### src/rtl/risc16_alu_pkg.sv
// risc16_alu_pkg: shared ALU constants (function-code width, function codes, default word length)
package risc16_alu_pkg;
  localparam int DEF_WORD_LENGTH = 16;
  localparam int ALU_FUNCT_LEN = 3;
  localparam logic [ALU_FUNCT_LEN-1:0] ALU_ADD   = 3'b000;
  localparam logic [ALU_FUNCT_LEN-1:0] ALU_SUB   = 3'b001;
  localparam logic [ALU_FUNCT_LEN-1:0] ALU_NAND  = 3'b010;
  localparam logic [ALU_FUNCT_LEN-1:0] ALU_PASS1 = 3'b011;
  localparam logic [ALU_FUNCT_LEN-1:0] ALU_PASS2 = 3'b100;
  localparam logic [ALU_FUNCT_LEN-1:0] ALU_EQ    = 3'b101;
endpackage

### src/rtl/risc16_alu_core.sv
// risc16_alu_core: combinational operation mux; ports: src1/src2 operands, funct select, next_result, next_state (zero flag)
module risc16_alu_core
  import risc16_alu_pkg::*;
#(
  parameter int WORD_LENGTH = DEF_WORD_LENGTH
) (
  input  logic [WORD_LENGTH-1:0]   src1,
  input  logic [WORD_LENGTH-1:0]   src2,
  input  logic [ALU_FUNCT_LEN-1:0] funct,
  output logic [WORD_LENGTH-1:0]   next_result,
  output logic                     next_state
);
  logic [WORD_LENGTH-1:0] eq_word;
  assign eq_word = {{(WORD_LENGTH-1){1'b0}}, src1 == src2};
  always_comb begin
    next_result = funct == ALU_ADD   ? src1 + src2 :
                  funct == ALU_SUB   ? src1 - src2 :
                  funct == ALU_NAND  ? ~(src1 & src2) :
                  funct == ALU_PASS1 ? src1 :
                  funct == ALU_PASS2 ? src2 :
                  funct == ALU_EQ    ? eq_word : '0;
    next_state = ~|next_result;
  end
endmodule

### src/rtl/risc16_alu.sv
// risc16_alu: registered RiSC-16 ALU; ports: clk, rst_n (async low), src1/src2, funct, in_valid -> result, state (zero flag), out_valid
module risc16_alu
  import risc16_alu_pkg::*;
#(
  parameter int WORD_LENGTH = DEF_WORD_LENGTH
) (
  input  logic                     clk,
  input  logic                     rst_n,
  input  logic [WORD_LENGTH-1:0]   src1,
  input  logic [WORD_LENGTH-1:0]   src2,
  input  logic [ALU_FUNCT_LEN-1:0] funct,
  input  logic                     in_valid,
  output logic [WORD_LENGTH-1:0]   result,
  output logic                     state,
  output logic                     out_valid
);
  logic [WORD_LENGTH-1:0] next_result;
  logic                   next_state;
  risc16_alu_core #(.WORD_LENGTH(WORD_LENGTH)) u_core (
    .src1(src1),
    .src2(src2),
    .funct(funct),
    .next_result(next_result),
    .next_state(next_state)
  );
  // result/state load only on valid, so X operands on idle cycles never reach them
  always_ff @(posedge clk or negedge rst_n) begin
    if (!rst_n) begin
      result    <= '0;
      state     <= 1'b0;
      out_valid <= 1'b0;
    end else begin
      out_valid <= in_valid;
      if (in_valid) begin
        result <= next_result;
        state  <= next_state;
      end
    end
  end
endmodule

### config.mk
export PLATFORM = ihp-sg13g2
export DESIGN_NAME = risc16_alu
export DESIGN_NICKNAME = d
export VERILOG_FILES = /design/src/rtl/risc16_alu_pkg.sv /design/src/rtl/risc16_alu_core.sv /design/src/rtl/risc16_alu.sv
export SDC_FILE = /design/constraint.sdc
export NUM_CORES = 1
export LEC_CHECK = 0
export BUFFER_PORTS_ARGS = -buffer_cell sg13g2_buf_2
export CAP_MARGIN = 20
export CORE_UTILIZATION = 64
export CTS_CLUSTER_DIAMETER = 60
export DETAILED_ROUTE_END_ITERATION = 16
export HOLD_SLACK_MARGIN = 0.05
export PLACE_DENSITY = 0.86
export SLEW_MARGIN = 25
export SYNTH_ARGS = -nofsm -noshare
export SYNTH_HDL_FRONTEND = slang
export SYNTH_HIERARCHICAL = 1
export SYNTH_SLANG_ARGS = --single-unit
### constraint.sdc
create_clock -name clk -period 6.7 [get_ports clk]
set_input_delay 1.005 -clock clk [delete_from_list [all_inputs] [get_ports clk]]
set_output_delay 1.005 -clock clk [all_outputs]
set_load 0.01 [all_outputs]
==> results of run 1 <==
==> final timing paths <==
path	end	cells past startpoint	start
setup / recovery	state$_DFFE_PN0P_	15	src2[0]
hold / removal	result[5]$_DFFE_PN0P_	1	result[5]$_DFFE_PN0P_
setup reg to reg	state$_DFFE_PN0P_	1	state$_DFFE_PN0P_
hold reg to reg	result[5]$_DFFE_PN0P_	1	result[5]$_DFFE_PN0P_
max in group asynchronous	result[13]$_DFFE_PN0P_	3	rst_n
min in group asynchronous	result[0]$_DFFE_PN0P_	1	rst_n
==> cells by family after synthesis <==
logic type      count (synthesis)
compound gates                167
xor+xnor                       21
buf+inv                        92
mux                            25
flops                          18
simple gates                  322
==> sequential cells by signal (all words and copies together) (netlist names) <==
register	cells
result	16
out_valid	1
state	1
==> power by group through the flow <==
stage	sequential (mW)	combinational (mW)	clock, mW
6_report	0.172	0.191	0.0499
5_1_grt	0.174	0.207	0.0547
4_1_cts	0.173	0.187	0.0507
3_5_place_dp	0.174	0.186	0
3_3_place_gp	0.174	0.181	0
2_1_floorplan	0.177	0.134	0
==> cell usage after synthesis, types with 15 or more instances <==
cell and instances:
sg13g2_nor3_1 19, sg13g2_a221oi_1 28, sg13g2_a21oi_1 45, sg13g2_dfrbpq_1 18, sg13g2_nor2_1 69, sg13g2_o21ai_1 50, sg13g2_buf_1 37, sg13g2_nor4_1 15
sg13g2_mux2_1 18, sg13g2_a22oi_1 17, sg13g2_nand2b_1 26, sg13g2_nand2_1 60, sg13g2_nand4_1 25, sg13g2_a21o_1 26, sg13g2_and2_1 15, sg13g2_nand3_1 25
sg13g2_nor2b_1 15, sg13g2_inv_1 27
==> final cells by class <==
| class | instances | area, µm² | share of cell area [%] |
|---|---|---|---|
| flip-flops and latches | 18 | 882 | 11.7 |
| inverters | 30 | 169 | 2.23 |
| repair buffers | 110 | 898 | 11.9 |
| clock inverters | 2 | 10.9 | 0.144 |
| clock buffers | 5 | 72.6 | 0.959 |
| multi-input cells | 535 | 5530 | 73.1 |
==> routing by layer <==
metal   up-vias  track usage [%]  part of all wire (%)
Metal1     2431                -                     -
Metal2     2238             29.9                    44
Metal3      455             17.4                    42
Metal4       18             1.16                    13
Metal5        -                0                   1.0
==> reports/summary.md, run 1 <==
The most used flip-flop cell after synthesis is sg13g2_dfrbpq_1. Synthesis instantiated 37 different standard cells from the library. The run gives 0 as the final number of max-transition violations. From left edge to right edge, the die measures 141 µm. The synthesized netlist devotes 24.8% of its cell area to compound gates. Maximum level of the CTS H-tree: 2.

The synthesized netlist occupies a cell area of 7250 µm². The post-placement worst setup slack was 3.24 ns; the post-detailed-route wirelength per cell was 25.6 µm. Most area-hungry cell type in the Yosys netlist: sg13g2_dfrbpq_1. The register-to-register path setup slack was 6.26 ns. After routing the design area is 7570 µm².

VDD sags by at most 963 µV. Sequential elements use 12.2% of the synthesized area. The clock passes through at most 2 buffers.

The tools report the worst slack on hold paths as 0.316 ns. The first global-routing pass estimated 27,800 µm of wire. The flow ran to the end, and the final reports show no timing, DRC or antenna violations.

After synthesis, the cell types taking the most area are sg13g2_dfrbpq_1 (12%), sg13g2_nor2_1 (6.9%), sg13g2_o21ai_1 (6.3%). Entering global routing, the biggest net connects 9 pins. The combinational fraction of design power was 46.2%. The run gives 3.39 ns as the data arrival time of the critical path. CTS placed an instance of sg13g2_buf_4 at the clock tree root. The tools report the endpoint required time on the critical path as 6.76 ns.

The tools report the cell count after synthesis as 645. The final count of hold timing violations came out at 0. Setup violations remaining at the end of the flow were counted as 0. During synthesis, Yosys emitted a total of 4 warnings.

For the finished layout, the period the worst path requires is 3.33 ns. Total grt overflow: 0. The endpoint kind of the worst setup timing path was a flip-flop. The library cells used most frequently in the layout, excluding fill and tap cells, are sg13g2_nor2_1 (69), sg13g2_nand2_1 (60), sg13g2_buf_2 (55), sg13g2_buf_1 (55), sg13g2_o21ai_1 (50).

The tools report the design internal power as 273 µW. After detailed routing, the Metal3 layer carries 7500 µm of wire. Of all nets on the critical path, the largest fanout is 7.

The number of maximum-capacitance violations came out at 0. In this run the remaining antenna-violating nets after routing total 0. The number of vias per cell after detailed routing was 7.35. STA classifies the critical path startpoint as a primary input. After detailed routing, the number of remaining DRC violations is 0. The clock latency of the later-clocked register in the worst-skew pair is 0.18 ns, and the maximum cell stage delay along the critical path is 0.39 ns. The critical path goes through buf_2 -> buf_1 -> buf_1 -> nand2b_1 -> a21oi_1 -> a21o_1 -> a221oi_1 -> or3_1 -> a221oi_1 -> nand3b_1 -> and4_1 -> nor4_1 -> nand3_1 -> nor4_2 -> mux2_2.

Core region area: 10,800 µm². The sink count of the clock tree came out at 18. The combinational family with the most area after synthesis was simple AND/OR/NAND/NOR gates. The critical path is of the in2reg type. The tools report the max-fanout violation count as 0. Among all stages on the critical path, the largest delay is contributed by sg13g2_a221oi_1.

The starting density of the core was 67.0%; the switching power of the nets was 140 µW. The logs give 234 nW for the static power due to leakage and 702 for the violation count after the first detailed-routing iteration. The floorplan has 27 rows. The count of boundary I/O pins was 56; the fraction of synthesized cell area taken by the top area cell type was 12.2%. The filler cells instantiated in the layout total 595. At the pin with the least slew margin, the transition time is 0.512 ns. The synthesized design contains 18 register bits.

In this run, the clock network consumes 12.1% of the power. The logs give 7480 µm² for the area of placed instances and 0.539 for the weighted congestion at the end of routability-driven global placement. The library cell used most frequently in the layout, excluding fill and tap cells, is sg13g2_nor2_1. In the detailed route, the total length drawn on Metal4 is 2310 µm.

Global routing used 11.7% of the available tracks. The number of gates resized after CTS was 0. Post-route clock skew: 0 ns. The logs give 79.6% for the relative max-transition margin and 413 µW for the total power of the final layout. The via count of the first global-routing pass came out at 4,525.

Summing over every cut layer, the via total after detailed routing is 5,142. For the final core area utilization, the log shows 69.9%. The type of the most critical hold path is reg2reg. Switching part of the total: 33.9%. Setup repair after global routing left no endpoint under its margin. The final period utilization was 49.6%; the total detailed-routing wirelength was 18,000 µm.

Compared with the post-synthesis result, the final layout area differs by 4.35%. Dividing total power by cell area gives a power density of 54.6 nW/µm². Layout net count: 738.

Dividing the synthesized area by the synthesized cell count gives 11.2 µm². Once placement completed, the tool counted placed cells totaling 693. Summed over all failing endpoints, the final setup total negative slack is 0 ns. The HPWL after detailed placement is 14,900 µm. The maximum operating frequency came out at 0.301 GHz. The first TritonRoute pass finished after 5 iterations. Broken down by cell family, the worst path's largest delay share belongs to simple AND/OR/NAND/NOR gates. For this design, the CTS-stage hold fixing added 0 buffers. The simple logic cell fraction of the synthesized area works out to 40.9%.

The design received a total of 0 well taps at floorplan. The antenna diode instance count is 0, and the total clock buffers created by CTS is 5. TritonCTS built the clock tree.

Clock-pin slew was measured on the worst setup and hold paths at 0.04 ns. The number of antenna violations at the first check in global routing came out at 0. The smallest setup slack after layout was 3.37 ns; the part of the total power dissipated in sequential elements was 41.8%.

The count of buffers added on input and output ports is 55. The portion of synthesized area spent on multiplexers is 6.43%. The full die area is 20,000 µm², and the layout cell share with drive strength beyond 1 is 10.9%. For this run, the number of standard cells in the final layout without fillers is 700. After Yosys synthesis, XOR and XNOR cells account for 4.20% of the synthesized area. The number of setup buffers added after CTS is 0. In the final routing, the length of wire on Metal2 measures 7960 µm. Measured along the y axis, the die boundary spans 141 µm. The run gives 683 as the post-synth net total.

The buffers plus inverters on the worst setup path was 3.
(Power assumes the default switching activity.)
==> run 2, diff against run 1 <==
Settings changed: ABC_AREA set to 1, CORE_UTILIZATION 64 to 58, PLACE_DENSITY 0.86 to 0.83.
Clock period 6.7 ns to 3.3 ns, I/O delays scaled along.
==> reports/summary.md, run 2 <==
The run gives 0.18 ns as the clock latency of the later-clocked register in the worst-skew pair. Timing would allow up to 0.390 GHz. The buffers plus inverters on the worst setup path was 1; the smallest setup slack after layout was 0.737 ns. The congestion estimate from routability-driven global placement came to 0.486. Dominant cell by count in the synthesized netlist: sg13g2_nand2_1. The number of nets with antenna violations after routing came out at 0.

The endpoint required time on the critical path came out at 3.37 ns. The number of cells on the worst reg-to-reg path is 2. The count of boundary I/O pins was 56; the number of maximum-capacitance violations was 0. Metal2 track demand over resource in global routing: 22.5%. Once layout is done, the placed cells without fillers occupy 4780 µm². The tools report the combinational fraction of design power as 33.2%. The worst setup path is captured at a flip-flop. In the global route stage, Metal3 resource usage came out at 13.4%.

Quantity of gates resized following cts: 0. Across the placement rows, the number of tap cells is 0. Layout net count: 501. The x dimension of the die is 121 µm.

The clock transition at the registers of the reported paths is 0.04 ns, and the worst-case vdd ir drop is 1840 µV. Of the total synthesized cell area, the portion taken by XOR and XNOR cells is 3.02%. The max-fanout violation count was 0; the total detailed-routing wirelength was 9210 µm.

The number of antenna violations at the first check in global routing was 0; the cell count after placement was 456. Data on the critical path arrives at its endpoint at 2.64 ns. The number of buffers inserted by post-CTS setup repair is 0, and the design internal power is 472 µW. Sequential element share of the synthesized area: 20.4%. Summed over all nets, the half-perimeter wirelength after detailed placement is 7820 µm. The run gives 60.5% as the starting density of the core. Part of the total power dissipated in sequential elements: 50.8%. TritonCTS built the clock tree. Worst slack on hold paths: 0.287 ns.

The layout cell share with drive strength beyond 1 was 23.8%; the full die area was 14,700 µm². Setup repair after global routing left no endpoint under its margin. The run gives 0 as the final number of max-transition violations.

The final standard cell count with taps included and fillers excluded is 463, and the layout filler cell count is 402. The power per standard cell area came out at 138 nW/µm². Leaving out fill and tap cells, the most frequent cells in the layout are sg13g2_nand2_1 (109), sg13g2_buf_2 (55), sg13g2_nand3_1 (41). By area, the combinational part of the netlist is dominated by simple AND/OR/NAND/NOR gates. The path length in cells of the critical path works out to 22. The register with the most flip-flops was result.

The post-route clock skew was 0 ns. The highest net fanout along the worst path is 6, and the area of placed instances is 4700 µm². Type of the most critical hold path: reg2reg. The tools report the startpoint type of the worst setup path as a primary input. In this run, CTS created clock tree buffers numbering 5. By area the synthesized netlist is led by sg13g2_dfrbpq_1 (20%), sg13g2_nand2_1 (18%), sg13g2_nand2_2 (9.1%). Grouping stages by cell kind, the critical path spends the most delay in simple AND/OR/NAND/NOR gates. The via count of the first global-routing pass came out at 2,708. In the final layout, the registers with the most flip-flops are result (16), out_valid (1), state (1). Walking the worst path, the cells encountered are buf_2 -> xnor2_1 -> a21oi_2 -> o21ai_1 -> nand2_1 -> a21oi_2 -> nand2_2 -> a21oi_2 -> nand2_1 -> a21oi_2 -> nand2b_1 -> o21ai_1 -> xnor2_1 -> a21oi_1 -> nand2_1 -> nor2_1 -> nand2_1 -> nor2_1 -> nor2b_2 -> nor2b_2 -> nand2_1 -> nand2_1. For the count of vias placed by the detailed router, the log shows 2,712. Multiplexer cells account for 0% of the synthesized area.

Global routing consumed, over all layers together, 8.77% of the routing resources. The critical path class is in2reg. Summed over all cells, the static leakage comes to 169 nW. 0 antenna diodes ended up in the layout. The clock passes through at most 2 buffers. The top cell type by area accounts for 20.4% of the synthesized area.

For the final sum of negative setup slack, the log shows 0 ns. Slew at the pin with the worst max-slew slack: 0.418 ns. The number of vias per cell after detailed routing is 5.86, and the area fraction in compound gates after synthesis is 13.4%.

The number of warnings reported in the yosys synthesis log was 4; the number of optimization iterations in the first detailed-route pass was 4. The initialized floorplan defines 22 standard-cell rows. Total setup violations reported at the end of the flow: 0. The post-synthesis instance area was 4320 µm²; the simple logic cell fraction of the synthesized area was 52.5%. In this run the power spent charging and discharging nets is 189 µW.

The top flip-flop cell by instance count after synthesis was sg13g2_dfrbpq_1. The run finished with clean final reports. The tools report the Metal4 usage as 0.323%. For this run the aggregate overflow at the end of global routing stands at 0. The completed layout was analyzed and its total power is 661 µW. After technology mapping, the gate count stands at 397.

Entering global routing, the biggest net connects 9 pins. After synthesis, the netlist uses 31 different library cells. Counting instances in the post-synthesis netlist gives the leading cell types as sg13g2_nand2_1 (109), sg13g2_nand3_1 (41), sg13g2_inv_1 (38), sg13g2_nand2_2 (36), sg13g2_nor2_1 (33). The tools report the relative max-transition margin as 83.3%. The cell seen most often among critical-path stages was sg13g2_nand2_1. At the placement stage, the worst setup path has a slack of 0.615 ns. Violation count after the first detailed-routing iteration: 160. The root buffer cell chosen for the clock tree is sg13g2_buf_4. The final critical path time including I/O delays and setup was 2.56 ns. In the routed design, unresolved DRC markers number 0. Relative to the synthesized area, the layout overhead comes to 10.7%. Sink count of the clock tree: 18. The maximum cell stage delay along the critical path was 0.23 ns. The highest-delay cell along the critical path is sg13g2_xnor2_1. The clock tree synthesis step divided the H-tree into 2 levels. The worst path uses 77.7% of the clock period.

In this run, synthesis produced a sequential element count of 18. Port buffering added 55 buffers. The floorplan die height was 121 µm. Most area-hungry cell type in the Yosys netlist: sg13g2_dfrbpq_1. The register with the most flip-flops in the layout has 16 of them.

The run gives 435 as the post-synth net total. Number of instances on the worst hold path: 2. The average cell area after synthesis was 10.9 µm². Cells fill 66.9% of the core in the end. The final count of hold timing violations is 0. After global routing, the most crowded layer is Metal2. The tools report the power share of the clock group as 16.0%. Net switching is 28.6% of the power.

The post-detailed-route wirelength per cell was 19.9 µm; the global-route wire length before repair was 15,000 µm. Core region area: 7150 µm². The most common cell after layout, fill and taps aside was sg13g2_nand2_1. The hold-fix buffer count after cts was 0.
[run 2: cell count changes in the layout (fill, tap and decap cells not counted), moves of 24 or more]
cell / change
sg13g2_a21o_1: -24
sg13g2_nand2_1: +49
sg13g2_nand2_2: +36
sg13g2_buf_1: -42
sg13g2_nor2_1: -36
sg13g2_o21ai_1: -38
[run 2: final timing paths]
path / slack [ns] / to / from
setup / recovery: 0.74 / state$_DFFE_PN0P_ / src1[1]
hold / removal: 0.29 / result[2]$_DFFE_PN0P_ / result[2]$_DFFE_PN0P_
setup reg to reg: 2.89 / result[0]$_DFFE_PN0P_ / result[0]$_DFFE_PN0P_
hold reg to reg: 0.29 / result[2]$_DFFE_PN0P_ / result[2]$_DFFE_PN0P_
max in group asynchronous: 2.30 / result[0]$_DFFE_PN0P_ / rst_n
min in group asynchronous: 0.54 / result[7]$_DFFE_PN0P_ / rst_n
[run 2: cells by family after synthesis]
logic type	Yosys count
simple gates	266
xor+xnor	9
compound gates	55
buf+inv	49
flops	18
[run 2: layer usage]
layer | wire length (µm) | up-vias
Metal3 | 3900 | 98
Metal1 | - | 1438
Metal4 | 501 | 0
Metal5 | 0 | -
Metal2 | 4810 | 1176
[run 2: worst min-delay path, stage by stage (launching register included)]
cell and delay, ns:
sg13g2_dfrbpq_1 0.18, sg13g2_nand2_1 0.04, sg13g2_nand2_1 0.04
[run 2: final cells by class]
class | count | area, µm² | area share [%]
Clock buffer | 5 | 72.6 | 1.52
Multi-Input combinational cell | 330 | 2980 | 62.2
Sequential cell | 18 | 882 | 18.4
Clock inverter | 2 | 10.9 | 0.228
Inverter | 40 | 249 | 5.20
Timing Repair Buffer | 68 | 593 | 12.4
[run 2: power groups by stage]
stage,clock network (mW),logic [mW],registers [mW]
final,0.106,0.220,0.336
after CTS,0.108,0.219,0.336
after global placement,0,0.213,0.338
after floorplan,0,0.142,0.344
after global routing,0.117,0.245,0.338
after detailed placement,0,0.218,0.339
==> run 3, diff against run 2 <==
Settings changed: CORE_UTILIZATION 58 to 52, PLACE_DENSITY 0.83 to 0.78.
Clock period 3.3 ns to 2.2 ns, I/O delays scaled along.
==> reports/summary.md, run 3 (synthesis results as in run 2) <==
The post-detailed-route wirelength per cell was 18.4 µm; the maximum operating frequency was 0.442 GHz. The worst-case reg-to-reg path depth was 2. The source of the worst register-to-register timing path is result[9]$_DFFE_PN0P_.

The tools report the endpoint required time on the critical path as 2.27 ns. The worst min-delay path startpoint is result[14]$_DFFE_PN0P_. For this design the static power due to leakage is 162 nW.

On the final layout, the worst hold slack is 0.287 ns. The run gives 56 as the count of boundary I/O pins. The final critical path time including I/O delays and setup was 2.26 ns; the number of vias per cell after detailed routing was 5.53. The logs give 0 for the number of nets with antenna violations after routing and 1 for the total setup violations reported at the end of the flow. For the area of placed instances, the log shows 5340 µm². Entering global routing, the biggest net connects 9 pins. The flow ran to the end, but the final reports show violations. The maximum level of the CTS H-tree came out at 2. The type of the most critical hold path was reg2reg. For this run, the number of standard cells in the final layout without fillers is 568. The design received a total of 0 well taps at floorplan. The repair_antennas step left the layout with diodes totalling 0. Cells with a size suffix above 1 make up 25.5% of the layout. The tool flagged a number of max-cap violations equal to 0. Setup repair after global routing could not meet its margin everywhere. The run gives 10,400 µm as the total detailed-routing wirelength. VDD sags by at most 3740 µV. TritonCTS built the clock tree.

In this run the deepest clock path goes through 2 buffers. The max-fanout violation count is 0, and the clock transition at the registers of the reported paths is 0.04 ns. The congestion estimate from routability-driven global placement came to 0.497. Counting flops per register, the top entry is result. The logs give 7890 µm² for the core region area and 642 µm for the Metal4 wirelength from detailed routing. The slew at the pin with the worst max-slew slack is 0.304 ns, and the full die area is 15,900 µm². The number of flip-flops under the largest register name came out at 16. The tools report the sink of the worst hold path as result[14]$_DFFE_PN0P_. For this design, the CTS-stage hold fixing added 0 buffers. The total clock buffers created by CTS came out at 5. Of all nets on the critical path, the largest fanout is 3. The pre-antenna-repair detailed-routing pass consisted of 5 iterations.

Including well taps, the total number of placed cells is 543. In the routed design, unresolved DRC markers number 0. Cells fill 73.6% of the core in the end. The tools report the startpoint type of the worst setup path as a primary input. Summed over all nets, the half-perimeter wirelength after detailed placement is 8570 µm.

The count of buffers inserted at the top-level ports is 55, and the register-to-register path setup slack is 1.79 ns. The checks that failed: negative setup slack. The final period utilization works out to 103%.

In this run the critical register-to-register path is captured at result[9]$_DFFE_PN0P_. The floorplan step set the die height to 126 µm. The first global-routing pass estimated 16,900 µm of wire.

The run gives 54.8% as the starting density of the core. The layout net count was 606; the post-route clock skew was 0 ns. The x dimension of the die is 126 µm. The critical path class was in2reg. The tools report the smallest setup slack after layout as -0.0613 ns. In the final layout, the registers with the most flip-flops are result (16), out_valid (1), state (1). Summed over all layers, the global routing overflow is 0. The logs give 87.9% for the relative max-transition margin and 0 for the number of antenna violations at the first check in global routing. The tools report the row count as 23. The via count of the first global-routing pass was 2,975. In the final routing, the length of wire on Metal2 measures 5490 µm. Dividing total power by cell area gives a power density of 186 nW/µm². The worst hold path passes through 2 cells. For the worst setup path, the data arrival time is 2.33 ns. Across every metal layer, demand over resource in global routing totals 8.85%. The library cells used most frequently in the layout, excluding fill and tap cells, are sg13g2_buf_1 (114), sg13g2_nand2_1 (90), sg13g2_nand2_2 (55). At the later pin of the worst-skew pair, clock insertion delay measures 0.18 ns.

Summed over all nets, wire length on Metal3 after detailed routing comes to 4300 µm. Compared with the post-synthesis result, the final layout area differs by 34.4%. Clock tree synthesis found a total of 18 sinks. Summing all non-filler instances in the final layout gives an area of 5810 µm².

The logs give 427 for the layout filler cell count and 3,140 for the count of vias placed by the detailed router. The tools report the endpoint kind of the worst setup timing path as a flip-flop. The buffer type at the clock tree root is sg13g2_buf_4. For this block, the initial DRC count from the detailed router was 190.

The logs give 0 for the final number of max-transition violations and 0 for the final count of hold timing violations. The most common cell after layout, fill and taps aside is sg13g2_buf_1.
[run 3: cell count changes in the layout (fill, tap and decap cells not counted), moves of 4 or more]
cell            before  now
sg13g2_nor2_2        4    8
sg13g2_nor2_1       33   29
sg13g2_buf_8         0    4
sg13g2_buf_1        13  114
sg13g2_nand2_1     109   90
sg13g2_nand2_2      36   55
[run 3: final cells by class]
| class | instances | area (µm²) | area share, % |
|---|---|---|---|
| multi-input cells | 330 | 3090 | 53.2 |
| repair buffers | 173 | 1500 | 25.8 |
| flip-flops and latches | 18 | 882 | 15.2 |
| inverters | 40 | 254 | 4.37 |
| clock buffers | 5 | 72.6 | 1.25 |
| clock inverters | 2 | 10.9 | 0.187 |
[run 3: repair_timing]
action | 4_1_cts | 5_1_grt
setup buffers | 10 | 8
resized for setup | 6 | 35
endpoints found under the setup margin | 2 | 3
pin swaps | 12 | 21
[run 3: through the flow]
| step | total power, mW | worst slack [ns] | setup TNS, ns |
|---|---|---|---|
| after floorplan | 0.730 | 0.0874 | 0 |
| after global placement | 0.873 | -0.198 | -0.362 |
| after detailed placement | 0.885 | -0.292 | -0.662 |
| after CTS | 1.05 | -0.0184 | -0.0184 |
| after global routing | 1.14 | -0.241 | -0.571 |
| final | 1.08 | -0.0613 | -0.0613 |
[run 3: how the worst max path moves through the flow]
stage                         to  startpoint  slack [ns]
2_1_floorplan  state$_DFFE_PN0P_     src1[1]        0.09
3_3_place_gp   state$_DFFE_PN0P_     src2[2]       -0.20
3_5_place_dp   state$_DFFE_PN0P_     src2[2]       -0.29
4_1_cts        state$_DFFE_PN0P_     src2[1]       -0.02
5_1_grt        state$_DFFE_PN0P_     src2[0]       -0.24
6_report       state$_DFFE_PN0P_     src2[0]       -0.06
[run 3: report_power, final]
part | switching (mW) | internal [mW]
clock | 0.0721 | 0.0860
sequential | 0.0144 | 0.490
combinational | 0.229 | 0.190
total | 0.316 | 0.767
[run 3: critical path, stage by stage]
cell	delay, ns
sg13g2_buf_8	0.05
sg13g2_buf_1	0.07
sg13g2_nand2b_1	0.11
sg13g2_a21oi_2	0.11
sg13g2_buf_1	0.09
sg13g2_inv_2	0.04
sg13g2_o21ai_1	0.11
sg13g2_a21oi_1	0.09
sg13g2_o21ai_1	0.05
sg13g2_nand4_1	0.22
sg13g2_nor4_2	0.16
sg13g2_nand2b_1	0.09
sg13g2_nor2_1	0.07
sg13g2_nand2b_1	0.08
sg13g2_nor2_2	0.06
sg13g2_nand3_1	0.12
sg13g2_nor2_2	0.08
sg13g2_nand2_2	0.05
sg13g2_nor2_2	0.05
sg13g2_nor2b_2	0.10
sg13g2_nor2b_2	0.10
sg13g2_nand2_1	0.05
sg13g2_nand2_1	0.03
[run 3: per-layer routing]
layer,share of wire (%),vias to the layer above,GRT usage [%]
Metal2,53,1348,23.8
Metal3,41,137,12.9
Metal4,6.1,2,0.150
Metal5,0.12,-,0
Metal1,-,1653,-
